==> src/rtl/buzzer_pkg.sv <==
// Shared definitions for the buzzer melody player.
//   - tone codes and note frequencies
//   - half_period(): clk cycles per square-wave half period for a tone/octave
//   - player FSM state encoding
package buzzer_pkg;

  localparam int TONE_W = 4;
  localparam int OCT_W  = 2;

  localparam logic [TONE_W-1:0] TONE_REST   = 4'd0;
  localparam logic [TONE_W-1:0] TONE_DO     = 4'd1;
  localparam logic [TONE_W-1:0] TONE_RE     = 4'd2;
  localparam logic [TONE_W-1:0] TONE_MI     = 4'd3;
  localparam logic [TONE_W-1:0] TONE_PA     = 4'd4;
  localparam logic [TONE_W-1:0] TONE_SOL    = 4'd5;
  localparam logic [TONE_W-1:0] TONE_RA     = 4'd6;
  localparam logic [TONE_W-1:0] TONE_SI     = 4'd7;
  localparam logic [TONE_W-1:0] TONE_HI_DO  = 4'd8;

  typedef enum logic [1:0] {
    ST_IDLE = 2'd0,
    ST_LOAD = 2'd1,
    ST_PLAY = 2'd2,
    ST_GAP  = 2'd3
  } state_t;

  // Codes 0 and 9..15 are silent.
  function automatic logic is_rest(input logic [TONE_W-1:0] tone);
    return (tone == TONE_REST) || (tone > TONE_HI_DO);
  endfunction

  // Each branch divides by a literal so the whole function folds to a
  // constant table once host_hz is a parameter.
  function automatic int unsigned half_period(input int unsigned host_hz,
                                              input logic [TONE_W-1:0] tone,
                                              input logic [OCT_W-1:0] octave);
    int unsigned base;
    case (tone)
      TONE_DO:    base = host_hz / (2 * 523);
      TONE_RE:    base = host_hz / (2 * 587);
      TONE_MI:    base = host_hz / (2 * 659);
      TONE_PA:    base = host_hz / (2 * 698);
      TONE_SOL:   base = host_hz / (2 * 784);
      TONE_RA:    base = host_hz / (2 * 880);
      TONE_SI:    base = host_hz / (2 * 988);
      TONE_HI_DO: base = host_hz / (2 * 1047);
      default:    base = 0;
    endcase
    case (octave)
      2'd1:    return base >> 1;
      2'd2:    return base >> 2;
      2'd3:    return base << 1;
      default: return base;
    endcase
  endfunction

endpackage

==> src/rtl/buzzer_melody_player_if.sv <==
// Note push channel between host logic and the melody player.
//   s_valid  : host has a note to push
//   s_ready  : player can accept a note this cycle
//   s_tone   : tone code (0 rest, 1..8 Do..Hi_Do, 9..15 rest)
//   s_octave : 0 base, 1 x2, 2 x4, 3 /2
//   s_dur    : note length in ticks
interface buzzer_melody_player_if
  import buzzer_pkg::*;
#(
  parameter int DUR_W = 12
);
  logic              s_valid;
  logic              s_ready;
  logic [TONE_W-1:0] s_tone;
  logic [OCT_W-1:0]  s_octave;
  logic [DUR_W-1:0]  s_dur;

  modport master (output s_valid, s_tone, s_octave, s_dur, input s_ready);
  modport slave  (input s_valid, s_tone, s_octave, s_dur, output s_ready);
endinterface

==> src/rtl/buzzer_note_fifo.sv <==
// Synchronous show-ahead FIFO holding queued notes.
//   clk, rst : clock, synchronous active-high reset
//   i_clear  : empties the FIFO (same effect as reset on the pointers)
//   i_push   : write i_data (caller guarantees !o_full)
//   i_pop    : advance read pointer (caller guarantees !o_empty)
//   o_data   : entry at the head, valid while !o_empty
//   o_level  : number of queued entries
//   o_full, o_empty : status
module buzzer_note_fifo #(
  parameter int W     = 18,
  parameter int DEPTH = 8
) (
  input  logic                     clk,
  input  logic                     rst,
  input  logic                     i_clear,
  input  logic                     i_push,
  input  logic                     i_pop,
  input  logic [W-1:0]             i_data,
  output logic [W-1:0]             o_data,
  output logic [$clog2(DEPTH):0]   o_level,
  output logic                     o_full,
  output logic                     o_empty
);
  localparam int AW = $clog2(DEPTH);

  logic [W-1:0]  r_mem [DEPTH];
  logic [AW-1:0] r_wr_ptr;
  logic [AW-1:0] r_rd_ptr;
  logic [AW:0]   r_level;

  always_ff @(posedge clk) begin
    if (rst || i_clear) begin
      r_wr_ptr <= '0;
      r_rd_ptr <= '0;
      r_level  <= '0;
    end else begin
      if (i_push) r_wr_ptr <= r_wr_ptr + 1'b1;
      if (i_pop)  r_rd_ptr <= r_rd_ptr + 1'b1;
      case ({i_push, i_pop})
        2'b10:   r_level <= r_level + 1'b1;
        2'b01:   r_level <= r_level - 1'b1;
        default: r_level <= r_level;
      endcase
    end
  end

  always_ff @(posedge clk) begin
    if (i_push) r_mem[r_wr_ptr] <= i_data;
  end

  assign o_data  = r_mem[r_rd_ptr];
  assign o_level = r_level;
  assign o_full  = (r_level == (AW+1)'(DEPTH));
  assign o_empty = (r_level == '0);
endmodule

==> src/rtl/buzzer_melody_player.sv <==
// Queued melody player driving the board buzzer.
//   clk, rst    : clock, synchronous active-high reset
//   enable      : 1 run, 0 pause (state and counters frozen, buzzer silent)
//   flush       : 1-cycle pulse, aborts the current note and empties the queue
//   s           : note push channel (slave side)
//   fifo_level  : number of queued notes
//   busy        : player active or notes queued
//   note_done   : 1-cycle pulse when a note's play phase ends
//   buzzer_out  : square-wave output
module buzzer_melody_player
  import buzzer_pkg::*;
#(
  parameter int unsigned HOST_HZ    = 100_000_000,
  parameter int unsigned TICK_HZ    = 1000,
  parameter int          FIFO_DEPTH = 8,
  parameter int          DUR_W      = 12,
  parameter int unsigned GAP_TICKS  = 10,
  parameter int          CNT_W      = 27
) (
  input  logic                          clk,
  input  logic                          rst,
  input  logic                          enable,
  input  logic                          flush,
  buzzer_melody_player_if.slave         s,
  output logic [$clog2(FIFO_DEPTH):0]   fifo_level,
  output logic                          busy,
  output logic                          note_done,
  output logic                          buzzer_out
);
  localparam int unsigned TICK_DIV = HOST_HZ / TICK_HZ;
  localparam int          NOTE_W   = TONE_W + OCT_W + DUR_W;
  localparam logic [CNT_W-1:0] TICK_LAST = CNT_W'(TICK_DIV - 1);
  localparam logic [DUR_W-1:0] GAP_LOAD  = DUR_W'(GAP_TICKS);

  state_t            r_state, w_state_nxt;
  logic              w_full, w_empty, w_push, w_pop;
  logic [NOTE_W-1:0] w_head;
  logic [TONE_W-1:0] r_tone;
  logic [OCT_W-1:0]  r_oct;
  logic [DUR_W-1:0]  r_dur;
  logic [DUR_W-1:0]  r_remain;
  logic [CNT_W-1:0]  r_half, w_half;
  logic [CNT_W-1:0]  r_hz_cnt, r_tick_cnt;
  logic              r_out, r_note_done;
  logic              w_tick_wrap, w_last_tick, w_done_nxt, w_rest;

  assign s.s_ready = !w_full && !flush;
  assign w_push    = s.s_valid && s.s_ready;
  assign w_pop     = (r_state == ST_IDLE) && enable && !flush && !w_empty;

  buzzer_note_fifo #(.W(NOTE_W), .DEPTH(FIFO_DEPTH)) u_fifo (
    .clk     (clk),
    .rst     (rst),
    .i_clear (flush),
    .i_push  (w_push),
    .i_pop   (w_pop),
    .i_data  ({s.s_tone, s.s_octave, s.s_dur}),
    .o_data  (w_head),
    .o_level (fifo_level),
    .o_full  (w_full),
    .o_empty (w_empty)
  );

  assign w_half      = CNT_W'(half_period(HOST_HZ, r_tone, r_oct));
  assign w_rest      = is_rest(r_tone);
  assign w_tick_wrap = (r_tick_cnt == TICK_LAST);
  // Remaining count is shared by PLAY (note ticks) and GAP (gap ticks).
  assign w_last_tick = w_tick_wrap && (r_remain == DUR_W'(1));

  always_ff @(posedge clk) begin
    if (rst) r_state <= ST_IDLE;
    else     r_state <= w_state_nxt;
  end

  always_comb begin
    w_state_nxt = r_state;
    w_done_nxt  = 1'b0;
    case (r_state)
      ST_IDLE: if (!w_empty) w_state_nxt = ST_LOAD;
      ST_LOAD: begin
        if (r_dur == '0) begin
          w_state_nxt = ST_IDLE;
          w_done_nxt  = 1'b1;
        end else begin
          w_state_nxt = ST_PLAY;
        end
      end
      ST_PLAY: begin
        if (w_last_tick) begin
          w_state_nxt = (GAP_TICKS > 0) ? ST_GAP : ST_IDLE;
          w_done_nxt  = 1'b1;
        end
      end
      ST_GAP:  if (w_last_tick) w_state_nxt = ST_IDLE;
      default: w_state_nxt = ST_IDLE;
    endcase
    if (!enable) begin
      w_state_nxt = r_state;
      w_done_nxt  = 1'b0;
    end
    if (flush) begin
      w_state_nxt = ST_IDLE;
      w_done_nxt  = 1'b0;
    end
  end

  // Note is captured from the FIFO head on the same edge it is popped.
  always_ff @(posedge clk) begin
    if (w_pop) {r_tone, r_oct, r_dur} <= w_head;
  end

  always_ff @(posedge clk) begin
    if (r_state == ST_LOAD && enable && !flush) r_half <= w_half;
  end

  always_ff @(posedge clk) begin
    if (rst) begin
      r_hz_cnt    <= '0;
      r_tick_cnt  <= '0;
      r_remain    <= '0;
      r_out       <= 1'b0;
      r_note_done <= 1'b0;
    end else begin
      r_note_done <= w_done_nxt;
      if (flush) begin
        r_hz_cnt   <= '0;
        r_tick_cnt <= '0;
        r_remain   <= '0;
        r_out      <= 1'b0;
      end else if (!enable) begin
        // Counters hold; phase restarts low when play resumes.
        r_out <= 1'b0;
      end else begin
        case (r_state)
          ST_LOAD: begin
            r_hz_cnt   <= '0;
            r_tick_cnt <= '0;
            r_remain   <= r_dur;
            r_out      <= 1'b0;
          end
          ST_PLAY, ST_GAP: begin
            if (w_tick_wrap) begin
              r_tick_cnt <= '0;
              r_remain   <= r_remain - 1'b1;
            end else begin
              r_tick_cnt <= r_tick_cnt + 1'b1;
            end
            if (r_state == ST_PLAY && !w_rest) begin
              if (r_hz_cnt == r_half - CNT_W'(1)) begin
                r_hz_cnt <= '0;
                r_out    <= ~r_out;
              end else begin
                r_hz_cnt <= r_hz_cnt + 1'b1;
              end
            end
            if (w_last_tick) begin
              r_tick_cnt <= '0;
              r_hz_cnt   <= '0;
              r_remain   <= GAP_LOAD;
              r_out      <= 1'b0;
            end
          end
          default: r_out <= 1'b0;
        endcase
      end
    end
  end

  assign note_done  = r_note_done;
  assign buzzer_out = r_out && enable;
  assign busy       = (r_state != ST_IDLE) || (fifo_level != '0);
endmodule
==> src/flat_wrapper.sv <==
// flat-port wrapper written by rule: the top's interface ports become plain ports
module buzzer_melody_player_flat import buzzer_pkg::*;
#(
  parameter int unsigned HOST_HZ    = 100_000_000,
  parameter int unsigned TICK_HZ    = 1000,
  parameter int          FIFO_DEPTH = 8,
  parameter int          DUR_W      = 12,
  parameter int unsigned GAP_TICKS  = 10,
  parameter int          CNT_W      = 27
)
  (clk, rst, enable, flush, fifo_level, busy, note_done, buzzer_out, s_s_valid, s_s_tone, s_s_octave, s_s_dur, s_s_ready);
  buzzer_melody_player_if #(.DUR_W(DUR_W)) s_i ();
  input  logic clk;
  input  logic rst;
  input  logic enable;
  input  logic flush;
  output logic [$clog2(FIFO_DEPTH):0] fifo_level;
  output logic busy;
  output logic note_done;
  output logic buzzer_out;
  input wire logic [$bits(s_i.s_valid)-1:0] s_s_valid;
  input wire logic [$bits(s_i.s_tone)-1:0] s_s_tone;
  input wire logic [$bits(s_i.s_octave)-1:0] s_s_octave;
  input wire logic [$bits(s_i.s_dur)-1:0] s_s_dur;
  output wire logic [$bits(s_i.s_ready)-1:0] s_s_ready;
  assign s_i.s_valid = s_s_valid;
  assign s_i.s_tone = s_s_tone;
  assign s_i.s_octave = s_s_octave;
  assign s_i.s_dur = s_s_dur;
  assign s_s_ready = s_i.s_ready;
  buzzer_melody_player #(.HOST_HZ(HOST_HZ), .TICK_HZ(TICK_HZ), .FIFO_DEPTH(FIFO_DEPTH), .DUR_W(DUR_W), .GAP_TICKS(GAP_TICKS), .CNT_W(CNT_W)) u_core (.clk(clk), .rst(rst), .enable(enable), .flush(flush), .s(s_i), .fifo_level(fifo_level), .busy(busy), .note_done(note_done), .buzzer_out(buzzer_out));
endmodule
==> config.mk <==
export PLATFORM = ihp-sg13g2
export DESIGN_NAME = buzzer_melody_player_flat
export DESIGN_NICKNAME = d
export VERILOG_FILES = /design/src/rtl/buzzer_pkg.sv /design/src/rtl/buzzer_melody_player_if.sv /design/src/rtl/buzzer_note_fifo.sv /design/src/rtl/buzzer_melody_player.sv /design/src/flat_wrapper.sv
export SDC_FILE = /design/constraint.sdc
export NUM_CORES = 1
export LEC_CHECK = 0
export BUFFER_PORTS_ARGS = -buffer_cell sg13g2_buf_4
export CORE_ASPECT_RATIO = 2
export CORE_MARGIN = 30
export CORE_UTILIZATION = 35
export DETAILED_ROUTE_END_ITERATION = 12
export GPL_TIMING_DRIVEN = 0
export HOLD_SLACK_MARGIN = 0.15
export PLACE_DENSITY = 0.55
export SYNTH_ARGS = -nofsm -noshare
export SYNTH_HDL_FRONTEND = slang
export SYNTH_SLANG_ARGS = --single-unit
==> constraint.sdc <==
create_clock -name clk -period 3 [get_ports clk]
set_input_delay 0.6 -clock clk [delete_from_list [all_inputs] [get_ports clk]]
set_output_delay 0.6 -clock clk [all_outputs]
set_load 0.02 [all_outputs]
==> results of run 1 <==
tightest hold or removal path, delay by kind of cell (launching register included):
family,cells,cell delay (ns)
compound gates,1,0.05
flops,1,0.18
simple gates,1,0.03
worst max path at each step:
stage                     cells past startpoint                                  end                                  start
after detailed placement                     11  u_core.u_fifo.r_mem[7][9]$_DFFE_PP_                                  flush
after global routing                         12  u_core.u_fifo.r_mem[7][9]$_DFFE_PP_  u_core.u_fifo.o_level[0]$_SDFFE_PP0P_
after CTS                                    12  u_core.u_fifo.r_mem[7][9]$_DFFE_PP_  u_core.u_fifo.o_level[0]$_SDFFE_PP0P_
after global placement                       10      u_core.r_hz_cnt[0]$_SDFFE_PP0P_             u_core.r_half[0]$_DFFE_PP_
after floorplan                              12   u_core.r_tick_cnt[23]$_SDFFE_PP0P_                                 enable
final                                        12  u_core.u_fifo.r_mem[7][9]$_DFFE_PP_  u_core.u_fifo.o_level[0]$_SDFFE_PP0P_
registers in the layout, summed over array words and instances (netlist names), 2 cells and up:
register,flops
u_core.r_remain,12
u_core.r_tick_cnt,27
u_core.u_fifo.r_rd_ptr,3
u_core.u_fifo.o_level,4
u_core.u_fifo.r_wr_ptr,3
u_core.r_oct,2
u_core.r_hz_cnt,27
u_core.r_half,18
u_core.r_state,2
u_core.r_dur,12
u_core.r_tone,4
u_core.u_fifo.r_mem,144
cell usage in the layout (no fill, tap or decap), drive strengths merged, types with 34 or more instances in the layout:
cell type / n
a22oi: 34
a21oi: 86
buf: 291
nand3: 45
dfrbpq: 260
nor3: 37
nor2b: 34
mux4: 36
nand2: 76
o21ai: 105
inv: 49
nor2: 138
nand4: 34
tiehi: 260
mux2: 165
Yosys cell counts, types with 28 or more instances:
cell        n
nand4_1    34
nor2b_1    34
nand3_1    45
a22oi_1    34
mux4_1     36
dfrbpq_1  260
a21oi_1    82
o21ai_1   105
nor3_1     35
buf_1     115
inv_1      48
nand2_1    76
xnor2_1    28
nor2_1    137
mux2_1    165
layer usage:
layer | global-route usage | up-vias | wire length [microns] | part of all wire
Metal1 | - | 5881 | - | -
Metal2 | 0.198 | 5313 | 35700 | 0.63
Metal3 | 0.0717 | 390 | 17600 | 0.31
Metal4 | 0.00675 | 0 | 3570 | 0.063
Metal5 | 0 | - | 0 | 0
kinds of logic (layout without fill, tap and decap cells):
kind of cell	after synthesis	in the layout	synth area share
simple gates	479	479	0.165
flops	260	260	0.484
compound gates	250	250	0.0936
mux	201	201	0.166
buf+inv	197	340	0.0630
xor+xnor	53	53	0.0292
other cells	1	260	0.000276
metrics by stage:
step | instances | power [uW] | hold WS, ns
after floorplan | 1700 | 6220 | 0.273
after global placement | 1711 | 6620 | 0.286
after detailed placement | 1793 | 6710 | 0.293
after CTS | 1843 | 10200 | 0.300
after global routing | 1843 | 10600 | 0.325
final | 1843 | 10200 | 0.298
power breakdown:
part | internal, uW | total, uW | switching [uW]
Clock | 2380 | 3520 | 1140
Sequential | 5050 | 5170 | 115
Combinational | 584 | 1540 | 958
cell type report:
cell class | count | area (sq um)
Tie cell | 260 | 1890
Clock buffer | 49 | 2220
Buffer | 149 | 1400
Fill cell | 4534 | 43400
Clock inverter | 1 | 10.9
Multi-Input combinational cell | 983 | 11900
Sequential cell | 260 | 12700
Timing Repair Buffer | 93 | 755
Inverter | 48 | 261
==> key figures, run 1 <==
Status
  – Status: finished, final reports clean

Clock tree
  – Num CTS Buffers: 42
  – Bufs on Longest Clock Path: 3
  – CTS Hold Buffers Added: 0
  – Setup bufs post-CTS: 0
  – Clk Latency, worst-skew pair: 0.27 ns
  – Clk slew on worst S/H paths: 0.02 ns
  – Clk sink count: 260
  – H-tree levels: 3
  – CTS tree: done
  – Clock root cell: buf_16
  – CTS resizes: 0

Timing
  – Fin crit period: 2.52 ns
  – RSZ-0062 raised after global routing: false
  – Fmax: 397 MHz
  – Slew headroom: 0.795
  – Worst-Margin Slew: 0.514 ns
  – Final Worst Setup Slack: 0.482 ns
  – Setup TNS: 0 ns
  – Fin Clk Skew: 0.00771 ns
  – Pins over their fanout limit: 0
  – Final period util: 0.839
  – Hold Vio Cnt, Final: 0
  – Final setup violation count: 0
  – Count of pins over their slew limit: 0

Route
  – Detailed Routing Iterations Pass 1: 4
  – Antenna-violating nets left: 0
  – Via-to-Cell Ratio: 6.29
  – Via count: 11584
  – Post-Route WL: 56900 microns
  – DR WL/cell: 30.9 microns
  – Initial DRC Count: 691
  – Drt drc: 0

Setup path
  – R2r worst-path depth: 12
  – R2r endpoint: u_core.u_fifo.r_mem[7][9]$_DFFE_PP_
  – CP Class: reg -> reg
  – CP Launch Type: register
  – Critical path cell sequence: buf_2 -> nor3_1 -> a21oi_1 -> and2_1 -> buf_1 -> nand3_1 -> nor2_1 -> buf_2 -> buf_1 -> buf_2 -> buf_1 -> mux2_1
  – Critical path's top delay family: buffers and inverters
  – CP Buf/Inv Count: 6
  – Worst path required time: 3.15 ns
  – CP endpoint kind: register
  – CP peak stage delay: 0.31 ns
  – Crit path max fanout: 8
  – CP Data Arrival Time: 2.67 ns
  – Slowest cell on the critical path: buf_1
  – Slack of the worst reg-to-reg path: 0.48 ns
  – R2r startpoint: u_core.u_fifo.o_level[0]$_SDFFE_PP0P_

Yosys
  – Register area share after synthesis: 0.484
  – Flops & latches, synth: 260
  – Synthesized area: 26300 sq um
  – Leading register cell type out of synthesis: dfrbpq_1
  – Biggest area consumer among synthesized cells: dfrbpq_1
  – Ranking of synthesized cells by area: dfrbpq_1 48%, mux2_1 11%, mux4_1 5.2%, nor2_1 3.8%, o21ai_1 3.6%
  – Avg Cell Area, Syn: 18.3 sq um
  – Cells after Synth: 1441
  – Yosys Warn Count: 1
  – Post-synth cell types: 37
  – Yosys top cell area share: 0.484

Pwr
  – Worst IR Drop VDD: 6020 uV
  – PD cells: 328 nW/um^2
  – P_leak: 2.87 uW

Min path
  – Hold path depth: 2
  – Hold Startpoint: u_core.r_tick_cnt[24]$_SDFFE_PP0P_
  – Min-delay worst type: reg -> reg
  – WHS Endpoint: u_core.r_tick_cnt[24]$_SDFFE_PP0P_

Floorplanning
  – Total number of tap cells: 0
  – Row Count: 102
  – Core area: 74600 sq um
  – Die W: 254 microns
  – Initial Util: 0.353
  – Ports: 31
  – Area of the die: 114000 sq um
  – Die H: 448 microns

Placed design
  – Port Buffers: 11
  – Pre-CTS WS: 0.248 ns
  – Placer Congestion: 0.478
  – Dpl hpwl: 45700 microns
  – Placed Area: 29000 sq um

Cells and area
  – Antenna diodes: 0
  – Syn-to-layout area delta: 18.5%
  – Core Util, Final: 0.418
  – Final nets: 1860
  – Share of cells above drive strength 1: 0.0597
  – Post-route cell area: 31200 sq um

Global route
  – Initial antenna violation count: 0
  – Pin count of the biggest net entering global routing: 9
  – GRT Resource Usage Total: 0.0655
  – First-pass GRT wire length: 84600 microns
  – Via count of the first global-routing pass: 11332
  – Final global-route overflow total: 0

Run
  – Max cap viols: 0
Note: power is estimated with default switching activity, not from simulation.
==> run 2: changes to the inputs <==
==> constraint.sdc (replaced) <==
create_clock -name clk -period 2.43 [get_ports clk]
set_input_delay 0.486 -clock clk [delete_from_list [all_inputs] [get_ports clk]]
set_output_delay 0.486 -clock clk [all_outputs]
set_load 0.02 [all_outputs]
==> key figures, run 2 (synthesis results as in run 1) <==
Cells and area
  – Final std cells w/o fill: 1846 (+0.16%)
  – Core Util, Final: 0.419 (+0.000560)
  – Syn-to-layout area delta: 18.6%
  – Antenna diodes: 0 (unchanged)
  – Final nets: 1863 (+0.16%)
  – Most frequent cells in the layout: 260 x dfrbpq_1, 260 x tiehi, 189 x buf_1, 165 x mux2_1, 137 x nor2_1
  – Filler cell count: 4529 (-0.11%)
  – Reg with most FFs: u_core.u_fifo.r_mem
  – Share of cells above drive strength 1: 0.0655 (+0.00586)
  – Max reg flops: 144 (unchanged)
  – Largest regs: u_core.u_fifo.r_mem x144, u_core.r_hz_cnt x27, u_core.r_tick_cnt x27

Route
  – Routed Metal2 length: 35600 microns (-0.39%)
  – Detail Route Metal4 WL: 3600 microns (+0.93%)
  – Antenna-violating nets left: 0 (unchanged)
  – Detailed Routing Iterations Pass 1: 4 (unchanged)
  – Via count: 11513 (-0.61%)
  – Metal3 WL post-DR: 17700 microns (+0.51%)
  – Via-to-Cell Ratio: 6.24 (-0.77%)
  – Initial DRC Count: 606 (-12%)
  – Drt drc: 0 (unchanged)
  – Post-Route WL: 56900 microns (about the same)
  – DR WL/cell: 30.8 microns (-0.19%)

Setup path
  – Worst path required time: 2.58 ns (-0.57 ns)
  – Critical path cell sequence: buf_2 -> nor3_1 -> a21oi_1 -> and2_1 -> buf_1 -> nand3_1 -> nor2_1 -> buf_2 -> buf_2 -> buf_2 -> buf_2 -> mux2_1
  – Critical path's top delay family: buffers and inverters
  – CP most frequent cell: buf_2
  – CP Buf/Inv Count: 6 (unchanged)
  – CP Class: reg -> reg
  – CP endpoint kind: register
  – CP Launch Type: register
  – Slowest cell on the critical path: dfrbpq_1
  – CP Data Arrival Time: 2.40 ns (-0.27 ns)
  – Crit path max fanout: 8 (unchanged)
  – CP peak stage delay: 0.22 ns (-0.09 ns)

Floorplanning
  – Row Count: 102 (unchanged)
  – Area of the die: 114000 sq um (unchanged)
  – Initial Util: 0.353 (unchanged)
  – Die W: 254 microns (unchanged)
  – Die H: 448 microns (unchanged)
  – Core area: 74600 sq um (unchanged)
  – Ports: 31 (unchanged)
  – Total number of tap cells: 0 (unchanged)

Pwr
  – Clock Power Share: 0.344 (about the same)
  – Combinational power share: 0.151 (about the same)
  – Net Sw Power: 2730 uW (+23%)
  – P_leak: 2.87 uW (about the same)
  – Int Power: 9890 uW (+23%)
  – PnR Total Power: 12600 uW (+23%)
  – PD cells: 404 nW/um^2 (+23%)
  – Flop pwr share: 0.505 (about the same)
  – Worst IR Drop VDD: 7460 uV (+24%)
  – Switching fraction of total power: 0.216 (about the same)

Global route
  – GRT Resource Usage Total: 0.0655 (about the same)
  – Initial antenna violation count: 0 (unchanged)
  – Via count of the first global-routing pass: 11331 (-0.0088%)
  – Final global-route overflow total: 0 (unchanged)
  – First-pass GRT wire length: 84600 microns (about the same)
  – Pin count of the biggest net entering global routing: 9 (unchanged)

Clock tree
  – Clk Latency, worst-skew pair: 0.27 ns (about the same)
  – H-tree levels: 3 (unchanged)
  – Clock root cell: buf_16
  – CTS tree: done
  – Clk slew on worst S/H paths: 0.03 ns (about the same)
  – Bufs on Longest Clock Path: 3 (unchanged)
  – Num CTS Buffers: 42 (unchanged)
  – CTS Hold Buffers Added: 0 (unchanged)
  – Clk sink count: 260 (unchanged)

Timing
  – Count of pins over their slew limit: 0 (unchanged)
  – Hold WS: 0.298 ns (+0.000170 ns)
  – Worst-Margin Slew: 0.514 ns (-0.0000657 ns)
  – Fmax: 444 MHz (+12%)
  – Final Worst Setup Slack: 0.178 ns (-0.303 ns)
  – Slew headroom: 0.795 (about the same)
  – Hold Vio Cnt, Final: 0 (unchanged)
  – Fin crit period: 2.25 ns (-0.267 ns)
  – Fin Clk Skew: 0.00801 ns (+0.000301 ns)
  – Final setup violation count: 0 (unchanged)
  – Final period util: 0.927 (+0.0872)
  – RSZ-0062 raised after global routing: false
  – Pins over their fanout limit: 0 (unchanged)

Run
  – Max cap viols: 0 (unchanged)

Status
  – Status: finished, final reports clean

Placed design
  – Pre-CTS WS: -0.208 ns (-0.456 ns)
  – Dpl cells: 1793 (unchanged)
  – Port Buffers: 11 (unchanged)
  – Placer Congestion: 0.478 (unchanged)
  – Dpl hpwl: 45700 microns (unchanged)

Min path
  – Min-delay worst type: reg -> reg
==> run 2: cell type report <==
type                            instances  area (sq um)  share of cell area
Clock buffer                           49          2220              0.0711
Inverter                               48           261             0.00836
Sequential cell                       260         12700               0.408
Buffer                                149          1400              0.0447
Timing Repair Buffer                   96           797              0.0255
Tie cell                              260          1890              0.0604
Clock inverter                          1          10.9            0.000348
Multi-Input combinational cell        983         11900               0.382
==> run 2: per-layer routing <==
metal	global-route usage	share of wire
Metal5	0	0.000070
Metal2	0.198	0.63
Metal3	0.0716	0.31
Metal4	0.00675	0.063
==> run 2: path summary, 6_finish.rpt <==
path / start / slack, ns / end / depth (start not counted)
setup / recovery: u_core.u_fifo.o_level[0]$_SDFFE_PP0P_ / 0.18 / u_core.u_fifo.r_mem[7][9]$_DFFE_PP_ / 12
hold / removal: u_core.r_tick_cnt[24]$_SDFFE_PP0P_ / 0.30 / u_core.r_tick_cnt[24]$_SDFFE_PP0P_ / 2
setup reg to reg: u_core.u_fifo.o_level[0]$_SDFFE_PP0P_ / 0.18 / u_core.u_fifo.r_mem[7][9]$_DFFE_PP_ / 12
hold reg to reg: u_core.r_tick_cnt[24]$_SDFFE_PP0P_ / 0.30 / u_core.r_tick_cnt[24]$_SDFFE_PP0P_ / 2
==> run 2: metrics by stage <==
stage	setup TNS [ns]	instance area, sq um
floorplan	0	28200
global route	0	31300
finish	0	31300
global placement	0	28400
detailed placement	-4.27	29000
CTS	0	31200
==> run 2: tightest hold or removal path, stage by stage, from the launching register on <==
cell	delay [ns]
dfrbpq_1	0.18
a21oi_1	0.05
nor3_1	0.03
==> run 2: power by group through the flow <==
stage,logic (uW),registers [uW],clock network (uW)
after floorplan,1310,6370,0
after global placement,1750,6420,0
after detailed placement,1860,6430,0
after CTS,1870,6380,4400
after global routing,2090,6410,4550
final,1910,6380,4340
==> run 2: what timing repair did <==
item	in CTS	in global routing
cloned	0	0
endpoints found under the hold margin	0	0
resized for setup	3	7
setup endpoints to repair	24	60
setup buffers	0	3
pin swaps	0	2
==> run 3: changes to the inputs <==
==> constraint.sdc (replaced) <==
create_clock -name clk -period 2.23 [get_ports clk]
set_input_delay 0.446 -clock clk [delete_from_list [all_inputs] [get_ports clk]]
set_output_delay 0.446 -clock clk [all_outputs]
set_load 0.02 [all_outputs]
==> key figures, run 3 (synthesis results as in run 1) <==
Status
  – Status: finished, final reports clean

Setup path
  – CP most frequent cell: buf_1
  – R2r worst-path depth: 11 (-1)
  – CP Launch Type: register
  – CP Data Arrival Time: 2.22 ns (-0.18 ns)
  – CP endpoint kind: register
  – Critical path cell sequence: buf_2 -> nor3_1 -> a21oi_1 -> nand2_2 -> nor2_1 -> nand2_1 -> buf_1 -> buf_1 -> buf_1 -> buf_2 -> mux2_1
  – Crit path max fanout: 8 (unchanged)
  – CP Class: reg -> reg
  – Slowest cell on the critical path: buf_1
  – Worst path required time: 2.38 ns (-0.20 ns)
  – CP peak stage delay: 0.29 ns (+0.07 ns)

Global route
  – GRT Resource Usage Total: 0.0655 (about the same)
  – Initial antenna violation count: 0 (unchanged)
  – Pin count of the biggest net entering global routing: 9 (unchanged)
  – Final global-route overflow total: 0 (unchanged)
  – Via count of the first global-routing pass: 11354 (+0.20%)
  – First-pass GRT wire length: 84600 microns (about the same)

Route
  – DR WL/cell: 30.7 microns (-0.40%)
  – Initial DRC Count: 622 (+2.6%)
  – Post-Route WL: 57000 microns (+0.14%)
  – Via count: 11569 (+0.49%)
  – Antenna-violating nets left: 0 (unchanged)
  – Drt drc: 0 (unchanged)
  – Via-to-Cell Ratio: 6.23 (about the same)
  – Detailed Routing Iterations Pass 1: 4 (unchanged)

Placed design
  – Placer Congestion: 0.478 (unchanged)
  – Port Buffers: 11 (unchanged)
  – Dpl hpwl: 45700 microns (unchanged)
  – Pre-CTS WS: -0.368 ns (-0.160 ns)
  – Dpl cells: 1793 (unchanged)

Clock tree
  – Clk Latency, worst-skew pair: 0.27 ns (about the same)
  – Clk sink count: 260 (unchanged)
  – Num CTS Buffers: 42 (unchanged)
  – Clk slew on worst S/H paths: 0.02 ns (about the same)
  – Clock root cell: buf_16
  – CTS Hold Buffers Added: 0 (unchanged)
  – CTS tree: done
  – H-tree levels: 3 (unchanged)
  – Bufs on Longest Clock Path: 3 (unchanged)

Min path
  – Hold path depth: 2 (unchanged)
  – Min-delay worst type: reg -> reg

Timing
  – RSZ-0062 raised after global routing: false
  – Count of pins over their slew limit: 0 (unchanged)
  – Final period util: 0.928 (+0.00159)
  – Fin crit period: 2.07 ns (-0.182 ns)
  – Worst-Margin Slew: 0.505 ns (-0.00902 ns)
  – Hold Vio Cnt, Final: 0 (unchanged)
  – Final setup violation count: 0 (unchanged)
  – Slew headroom: 0.798 (+0.00360)
  – Fin Clk Skew: 0.00777 ns (-0.000246 ns)
  – Pins over their fanout limit: 0 (unchanged)
  – Fmax: 483 MHz (+8.8%)
  – Final Worst Setup Slack: 0.160 ns (-0.0182 ns)

Floorplanning
  – Die W: 254 microns (unchanged)
  – Ports: 31 (unchanged)
  – Total number of tap cells: 0 (unchanged)
  – Area of the die: 114000 sq um (unchanged)
  – Die H: 448 microns (unchanged)
  – Initial Util: 0.353 (unchanged)
  – Core area: 74600 sq um (unchanged)
  – Row Count: 102 (unchanged)

Pwr
  – PD cells: 438 nW/um^2 (+8.6%)
  – Clock Power Share: 0.343 (about the same)
  – Worst IR Drop VDD: 8060 uV (+8.0%)
  – PnR Total Power: 13800 uW (+9.1%)
  – Combinational power share: 0.152 (about the same)
  – Flop pwr share: 0.505 (about the same)
  – Net Sw Power: 2970 uW (+9.0%)
  – Int Power: 10800 uW (+9.1%)
  – Switching fraction of total power: 0.216 (-0.000246)
  – P_leak: 2.86 uW (-0.30%)

Cells and area
  – Largest regs: u_core.u_fifo.r_mem x144, u_core.r_hz_cnt x27, u_core.r_tick_cnt x27
  – Most frequent cells in the layout: 260 x dfrbpq_1, 260 x tiehi, 188 x buf_1, 165 x mux2_1, 137 x nor2_1
  – Area occupied by multi-input gates: 12000 sq um (+0.20%)
  – Final nets: 1873 (+0.54%)
  – Filler cell count: 4533 (+0.088%)
  – Syn-to-layout area delta: 19.2%
  – Share of cells above drive strength 1: 0.0733 (+0.00773)
  – Max reg flops: 144 (unchanged)
  – Final std cells w/o fill: 1856 (+0.54%)
  – Reg with most FFs: u_core.u_fifo.r_mem
  – Register area: 12700 sq um (unchanged)
  – Antenna diodes: 0 (unchanged)

Run
  – Max cap viols: 0 (unchanged)
## run 3: cell types whose count changed in the layout (fill, tap and decap cells not counted), sizes merged
cell / previous run / this run
buf: 294 / 304
## run 3: timing repair
item                       4_1_cts  5_1_grt
pin swaps                        2        3
gates resized for setup         15        9
setup buffers                    5        9
setup endpoints to repair       77       80
## run 3: final timing paths
| kind | to | start | slack [ns] |
|---|---|---|---|
| worst max-delay path | u_core.u_fifo.r_mem[4][13]$_DFFE_PP_ | u_core.u_fifo.o_level[0]$_SDFFE_PP0P_ | 0.16 |
| worst min-delay path | u_core.r_tick_cnt[24]$_SDFFE_PP0P_ | u_core.r_tick_cnt[24]$_SDFFE_PP0P_ | 0.30 |
| worst max register to register | u_core.u_fifo.r_mem[4][13]$_DFFE_PP_ | u_core.u_fifo.o_level[0]$_SDFFE_PP0P_ | 0.16 |
| worst min register to register | u_core.r_tick_cnt[24]$_SDFFE_PP0P_ | u_core.r_tick_cnt[24]$_SDFFE_PP0P_ | 0.30 |
## run 3: area by class of cell
cell class	count	share of cell area
flip-flops and latches	260	0.406
multi-input cells	983	0.381
clock buffers	49	0.0708
tie cells	260	0.0601
plain buffers	148	0.0443
repair buffers	107	0.0297
inverters	48	0.00832
clock inverters	1	0.000347
## run 3: power by group through the flow
stage	combinational (uW)	clock [uW]	sequential (uW)
6_report	2090	4730	6950
5_1_grt	2300	4950	6980
4_1_cts	2040	4790	6950
3_5_place_dp	2020	0	7000
3_3_place_gp	1900	0	7000
2_1_floorplan	1430	0	6940
## run 3: stage by stage
stage                      util  setup TNS, ns  cell area, sq um  hold slack [ns]
after detailed placement  0.389         -12.62             29000            0.293
after CTS                 0.419              0             31300            0.300
final                     0.421              0             31400            0.298
after floorplan               -              0             28200            0.273
after global placement    0.381        -0.0526             28400            0.286
after global routing      0.421              0             31400            0.325
## run 3: critical path, delay by kind of cell, from the launching register on
family                 cells  cell delay [ns]
flip-flops                 1             0.21
buffers and inverters      5             1.05
multiplexers               1             0.20
AND/OR/NAND/NOR            4             0.35
AO/OA/AOI/OAI              1             0.13
## run 3: layer usage
metal,global-route usage,up-vias,routed length (microns)
Metal1,-,5901,-
Metal2,0.197,5263,35500
Metal3,0.0716,403,17600
Metal4,0.00754,2,3830
Metal5,0,-,0
